$ cat src/rtl/count_checker_sat_counter.sv
// Saturating up-counter with synchronous clear and asynchronous reset.
module sat_counter #(
  parameter int unsigned WIDTH = 8
) (
  input  logic             clk,
  input  logic             rst,
  input  logic             clr,
  input  logic             inc,
  output logic [WIDTH-1:0] count
);

  // Clear has priority; increments stop at all-ones.
  always_ff @(posedge clk or posedge rst) begin
    if (rst) begin
      count <= '0;
    end else if (clr) begin
      count <= '0;
    end else if (inc && (count != '1)) begin
      count <= count + WIDTH'(1);
    end
  end

endmodule

$ cat config.mk
export PLATFORM = asap7
export DESIGN_NAME = sat_counter
export DESIGN_NICKNAME = d
export VERILOG_FILES = /design/src/rtl/count_checker_sat_counter.sv
export SDC_FILE = /design/constraint.sdc
export NUM_CORES = 1
export LEC_CHECK = 0
export ABC_CLOCK_PERIOD_IN_PS = 200
export BUFFER_PORTS_ARGS = -buffer_cell BUFx3_ASAP7_75t_R
export CORE_MARGIN = 1
export CORE_UTILIZATION = 35
export CORNER = BC
export DETAILED_ROUTE_END_ITERATION = 10
export GPL_TIMING_DRIVEN = 0
export SLEW_MARGIN = 20
export SYNTH_ARGS = -nofsm -noshare
export SYNTH_HDL_FRONTEND = slang
export SYNTH_SLANG_ARGS = --single-unit
$ cat constraint.sdc
# times in ps, capacitances in fF
create_clock -name clk -period 200 [get_ports clk]
set_input_delay 40 -clock clk [delete_from_list [all_inputs] [get_ports clk]]
set_output_delay 40 -clock clk [all_outputs]
set_load 2 [all_outputs]
Word level (Yosys, flattened, before mapping)

Cells that the tools add are included.

Reduce and logical (&&, ||, !) cells: 2
Add/sub/neg operators: 1
Muxes and demuxes: 2
Equal/unequal tests: 1

Operators with widths:

| kind                                          | number |
|---|---|
| two-way mux 8 bit                             | 2 |
| adder 8 x 1 -> 8 bit (second input constant)  | 1 |
| inequality test 8 bit (second input constant) | 1 |
| nonzero test 2 bit                            | 1 |
| logical AND 1 bit                             | 1 |

Bits of input ports: 4
Output and inout bits: 8
Register bits: 8

Depth between registers and ports, before layout

Gate-level depths: netlist (run 1).

Word-level depth: 4
Mapped depth: 5
Depth with buffers taken out: 4

Least setup slack after synthesis (run 1)

Ideal clock, no wire load.

Kind: register to register
Start: reg count[0]
End: reg count[6]
Clock period less this slack: 170.7 ps
Data arrival time: 164.8 ps
Stages on the path, launching flop included: 5
Slack: 29.3 ps
Path buffers: 0
Cells stage by stage: DFFASRHQNx1 > OR4x2 > OR2x6 > OR5x1 > OA211x2

Cells in the longest elaborated chain, start to end: 3

RTL lines:

| item                                                          | RTL line | RTL |
|---|---|---|
| start, declared                                               | 9        | `output logic [WIDTH-1:0] count` |
| start signal, assigned                                        | 19       | `count <= count + WIDTH'(1);` |
| adder 8 x 1 -> 8 bit or inequality test 8 bit (tied branches) | 19, 18   |  |
| two-way mux 8 bit or logical AND 1 bit (tied branches)        | 18       | `end else if (inc && (count != '1)) begin` |
| two-way mux 8 bit or nonzero test 2 bit (tied branches)       | -        |  |

Several ways; a longest one is shown, not always the timed one. The select of a mux whose other input is x is not followed.
A chain may end at the register's enable or synchronous reset.

Final worst setup path (run 1)

Ends and elaborated chain as after synthesis.

==> results.sh, run 1 <==
export IMPL_drtIter0Drc=4
export IMPL_crit_type="register to register"
export IMPL_synth_ff_type="DFFASRHQNx1"
export IMPL_via_per_inst=4.887
export IMPL_cp_start_kind="register"
export IMPL_rows=15
export IMPL_vias=474
export IMPL_synth_common_cells="INVx1, DFFASRHQNx1, AND3x1, OR4x1, OA211x2"
export IMPL_cts_tree="done"
export IMPL_yosysSeqAreaShare_pct=48.48
export IMPL_final_area_um2=8.617
export IMPL_syn_avg_cell_area_um2=0.1360
export IMPL_die_area_um2=38.78
export IMPL_synth_most_common_cell="INVx1"
export IMPL_fin_ws_ps=22.10
export IMPL_place_area_um2=8.398
export IMPL_core_area_um2=16.84
export IMPL_fp_dieW_um=6.227
export IMPL_post_drt_wl_per_cell_um=1.155
export IMPL_multi_input_area_um2=2.624
export IMPL_cts_buffers_inserted=3
export IMPL_ir_drop_uv=2229
export IMPL_maxCapViolations=0
export IMPL_grt_first_pass_wirelength_um=192
export IMPL_outcome="finished, final reports clean"
export IMPL_yosysTopAreaCell="DFFASRHQNx1"
export IMPL_cts_hold_buf=0
export IMPL_netlist_area_um2=6.255
export IMPL_min_path_type="input port to register"
export IMPL_ctsLongestPathBuffers=2
export IMPL_p_leak_nw=4.117
export IMPL_synth_seq_cells=8
export IMPL_drive_above_1_share_pct=32.84
export IMPL_synthCells=46
export IMPL_cts_repair_resized=0
export IMPL_finalPower_w=0.00009251
export IMPL_end_kind="register"
export IMPL_drc=0
export IMPL_routabilityCongestion=0.4593
export IMPL_setup_viol=0
export IMPL_clock_root_buffer="BUFx2"
export IMPL_clk_pin_slew_ps=12
export IMPL_fmax_mhz=5621
export IMPL_die_y_um=6.227
export IMPL_cp_required_ps=223
export IMPL_overflow=0
export IMPL_grt_max_degree=9
export IMPL_post_cts_setup_buffers=0
export IMPL_drt_wl_total_um=112
export IMPL_synth_distinct_cells=17
export IMPL_fillCellCount=102
export IMPL_synth_warning_count=1
export IMPL_clock_sinks=8
export IMPL_tightest_slew_ps=49.53
export IMPL_regMostFlops="count"
export IMPL_period_needed_ps=177.9
export IMPL_top_regs="count (8)"
export IMPL_reg2reg_from="count[0]"
export IMPL_numPortBuffers=11
export IMPL_min_from="clr"
export IMPL_hold_viol_final=0
export IMPL_drtPass1Iterations=2
export IMPL_final_net_count=73
export IMPL_rsz0062_at_grt="no"
export IMPL_grt_usage_pct=4.310
export IMPL_skew_ps=1.761
export IMPL_register_area_um2=3.033
export IMPL_slew_violations=0
export IMPL_layoutNonFillerInstCount=97
export IMPL_dp_slack_ps=24.90
export IMPL_cp_startpoint="count[0]"
export IMPL_areaGrowthSynthToFinish_pct=37.76
export IMPL_htreeDepth=1
export IMPL_insertedDiodeCount=0
export IMPL_fin_crit_sh_pct=88.95
export IMPL_yosysTopAreaCellShare_pct=48.48
export IMPL_clk_latency_ps=28
export IMPL_synth_area_leaders="DFFASRHQNx1, INVx1, OR4x1"
export IMPL_grt_pass1_vias=460
export IMPL_ios=12
export IMPL_slew_headroom_pct=84.52
export IMPL_power_per_cell_area_nw_per_um2=10740
export IMPL_start_util_pct=37.14
export IMPL_worstPathArrival_ps=201
export IMPL_dp_hpwl_um=89.60
export IMPL_postSynth_asyncResetShare_pct=100.0
export IMPL_final_setup_tns_ps=0
export IMPL_largest_reg_flops=8
export IMPL_path_max_fanout=5
export IMPL_dp_cells=94
export IMPL_ant_nets=0
worst max-delay path, cell delays in order, from the launching register on:
cell and delay, ps:
DFFASRHQNx1 51, OR4x2 41, OR2x6 23, OR5x1 31, OA211x2 26
final timing paths:
path	end	slack, ps	cells past startpoint
max in group asynchronous	count[7]	170	2
max reg2reg	count[6]	22	4
min reg2reg	count[7]	42	1
min	count[7]	16	2
max	count[6]	22	4
min in group asynchronous	count[3]	20	2
final cells by class:
type | instances | share of cell area, %
Tap cell | 30 | 10.15
Tie cell | 8 | 4.061
Multi-Input combinational cell | 25 | 30.46
Buffer | 1 | 0.8460
Clock buffer | 3 | 2.538
Timing Repair Buffer | 11 | 11.17
Inverter | 11 | 5.584
Sequential cell | 8 | 35.19
metal layers:
| metal | track usage [%] | vias up | wire (um) |
|---|---|---|---|
| M7 | 0 | - | 0 |
| M6 | 0 | 0 | 0 |
| M5 | 2.850 | 0 | 6 |
| M4 | 2.317 | 12 | 8 |
| M3 | 7.522 | 17 | 52 |
| M2 | 8.792 | 251 | 44 |
| M1 | - | 194 | - |
where the power goes:
group | switching [W] | internal [W]
Sequential | 0.00000147 | 0.0000362
Combinational | 0.00000815 | 0.00000571
Clock | 0.0000208 | 0.0000201
kinds of logic (layout without fill, tap and decap cells):
group | Yosys count | in the layout | synth area share [%]
AOI/OAI and AO/OA | 10 | 10 | 17.25
and+or+nand+nor | 15 | 15 | 24.71
DFF | 8 | 8 | 48.48
buffers and inverters | 12 | 26 | 8.858
other | 1 | 8 | 0.6993
placed cells by master (no fill, tap or decap):
cell,count
AO21x1,2
TIEHIx1,8
OR4x2,1
AND5x1,1
AOI21x1,1
OAI21x1,2
BUFx3,11
OR2x6,1
INVx1,11
NAND2x1,1
AND3x1,4
OR4x1,4
OA211x2,3
DFFASRHQNx1,8
OR5x1,1
BUFx2,4
OR3x1,2
OA21x2,2
metrics by stage:
stage	hold WS, ps	utilization (%)
6_report	16.16	51.17
2_1_floorplan	34.03	-
4_1_cts	15.57	51.17
3_3_place_gp	41.77	49.87
3_5_place_dp	42.51	49.87
5_1_grt	14.83	51.17
Note: power is estimated with default switching activity, not from simulation.
==> run 2: changes to the inputs <==
- CELL_PAD_IN_SITES_DETAIL_PLACEMENT: default -> 0
- CELL_PAD_IN_SITES_GLOBAL_PLACEMENT: default -> 1
- PLACE_DENSITY: default -> 0.77
==> run 2 against run 1 <==
Wire length increased by 2.7%; critical path depth did not move; worst setup slack got worse by 1.9 ps; via count increased by 4.4%.
==> results.sh, run 2 (synthesized netlist as in run 1, its figures left out) <==
export IMPL_cp_required_ps=223
export IMPL_core_area_um2=16.84
export IMPL_drtPass1Iterations=4
export IMPL_drive_above_1_share_pct=32.84
export IMPL_min_path_type="input port to register"
export IMPL_p_leak_nw=4.117
export IMPL_power_per_cell_area_nw_per_um2=10700
export IMPL_dp_hpwl_um=90.10
export IMPL_cts_buffers_inserted=3
export IMPL_grt_first_pass_wirelength_um=196
export IMPL_slew_violations=0
export IMPL_grt_pass1_vias=517
export IMPL_drc=0
export IMPL_maxCapViolations=0
export IMPL_start_util_pct=37.14
export IMPL_regMostFlops="count"
export IMPL_htreeDepth=1
export IMPL_die_area_um2=38.78
export IMPL_final_setup_tns_ps=0
export IMPL_fmax_mhz=5562
export IMPL_routabilityCongestion=0.4777
export IMPL_slowest_stage="DFFASRHQNx1"
export IMPL_cts_hold_buf=0
export IMPL_ant_nets=0
export IMPL_max_stage_delay_ps=52
export IMPL_clk_pin_slew_ps=12
export IMPL_cp_start_kind="register"
export IMPL_tightest_slew_ps=49.18
export IMPL_end_kind="register"
export IMPL_wl_m3_um=51
export IMPL_drt_wl_total_um=115
export IMPL_clock_root_buffer="BUFx2"
export IMPL_place_area_um2=8.398
export IMPL_ctsLongestPathBuffers=2
export IMPL_setup_viol=0
export IMPL_ir_drop_uv=2193
export IMPL_r2r_end="count[6]"
export IMPL_areaGrowthSynthToFinish_pct=37.76
export IMPL_numPortBuffers=11
export IMPL_crit_type="register to register"
export IMPL_skew_ps=1.325
export IMPL_clock_sinks=8
export IMPL_fillCellCount=107
export IMPL_hold_viol_final=0
export IMPL_final_net_count=73
export IMPL_crit_chain="OR4x2, OR2x6, OR5x1, OA211x2"
export IMPL_fp_dieW_um=6.227
export IMPL_r2r_cells=4
export IMPL_utilization_pct=51.17
export IMPL_fin_crit_sh_pct=89.89
export IMPL_period_needed_ps=179.8
export IMPL_post_cts_setup_buffers=0
export IMPL_path_max_fanout=5
export IMPL_regToRegSetupSlack_ps=20
export IMPL_outcome="finished, final reports clean"
export IMPL_post_drt_wl_per_cell_um=1.186
export IMPL_cts_tree="done"
export IMPL_insertedDiodeCount=0
export IMPL_die_y_um=6.227
export IMPL_clk_latency_ps=28
export IMPL_layout_common_cells="INVx1, BUFx3, DFFASRHQNx1, TIEHIx1"
export IMPL_cp_startpoint="count[0]"
export IMPL_grt_usage_pct=4.427
export IMPL_rows=15
export IMPL_top_regs="count (8)"
export IMPL_finalPower_w=0.00009218
export IMPL_drtIter0Drc=7
export IMPL_reg2reg_from="count[0]"
export IMPL_largest_reg_flops=8
export IMPL_cts_repair_resized=0
export IMPL_final_area_um2=8.617
export IMPL_m4_length_um=12
export IMPL_crit_end="count[6]"
export IMPL_slew_headroom_pct=84.63
export IMPL_grt_max_degree=9
export IMPL_overflow=0
export IMPL_rsz0062_at_grt="no"
export IMPL_via_per_inst=5.103
export IMPL_worstPathArrival_ps=203
export IMPL_vias=495
export IMPL_ios=12
export IMPL_m2Wirelength_um=39
export IMPL_whs_ps=15.58
## run 2: cell counts in the layout (fill, tap and decap cells not counted)
No cell type changed its count.
## run 2: layout make-up
| class | count | area [um2] | share of cell area, % |
|---|---|---|---|
| tie cells | 8 | 0.3499 | 4.061 |
| plain buffers | 1 | 0.07290 | 0.8460 |
| well taps | 30 | 0.8748 | 10.15 |
| clock buffers | 3 | 0.2187 | 2.538 |
| inverters | 11 | 0.4811 | 5.584 |
| flip-flops and latches | 8 | 3.033 | 35.19 |
| repair buffers | 11 | 0.9623 | 11.17 |
| multi-input cells | 25 | 2.624 | 30.46 |
## run 2: per-layer routing
layer / part of all wire, % / GRT usage (%) / up-vias
M2: 34 / 8.219 / 264
M3: 44 / 8.230 / 26
M1: - / - / 194
M5: 10 / 3.682 / 0
M6: 0 / 0 / 0
M7: 0 / 0 / -
M4: 10 / 1.854 / 11
## run 2: worst min-delay path by stage
stage	to	slack, ps	depth (start not counted)	from
2_1_floorplan	count[7]	34	1	clr
3_3_place_gp	count[7]	42	1	count[7]
4_1_cts	count[7]	16	2	clr
3_5_place_dp	count[7]	42	1	count[7]
6_report	count[7]	16	2	clr
5_1_grt	count[7]	15	2	clr
## run 2: metrics by stage
stage               setup WS [ps]  std cells
global placement            24.21         94
CTS                         21.93         97
detailed placement          24.12         94
finish                      20.21         97
global route                17.45         97
floorplan                   29.30         53
## run 2: report_power, final
part / internal (W) / switching (W)
clock: 0.0000201 / 0.0000205
sequential: 0.0000362 / 0.00000153
combinational: 0.00000571 / 0.00000813
## run 2: critical path: cells and delay by family (launching register included)
family	cells	cell delay, ps
AND/OR/NAND/NOR	3	96
flip-flops	1	52
AO/OA/AOI/OAI	1	26
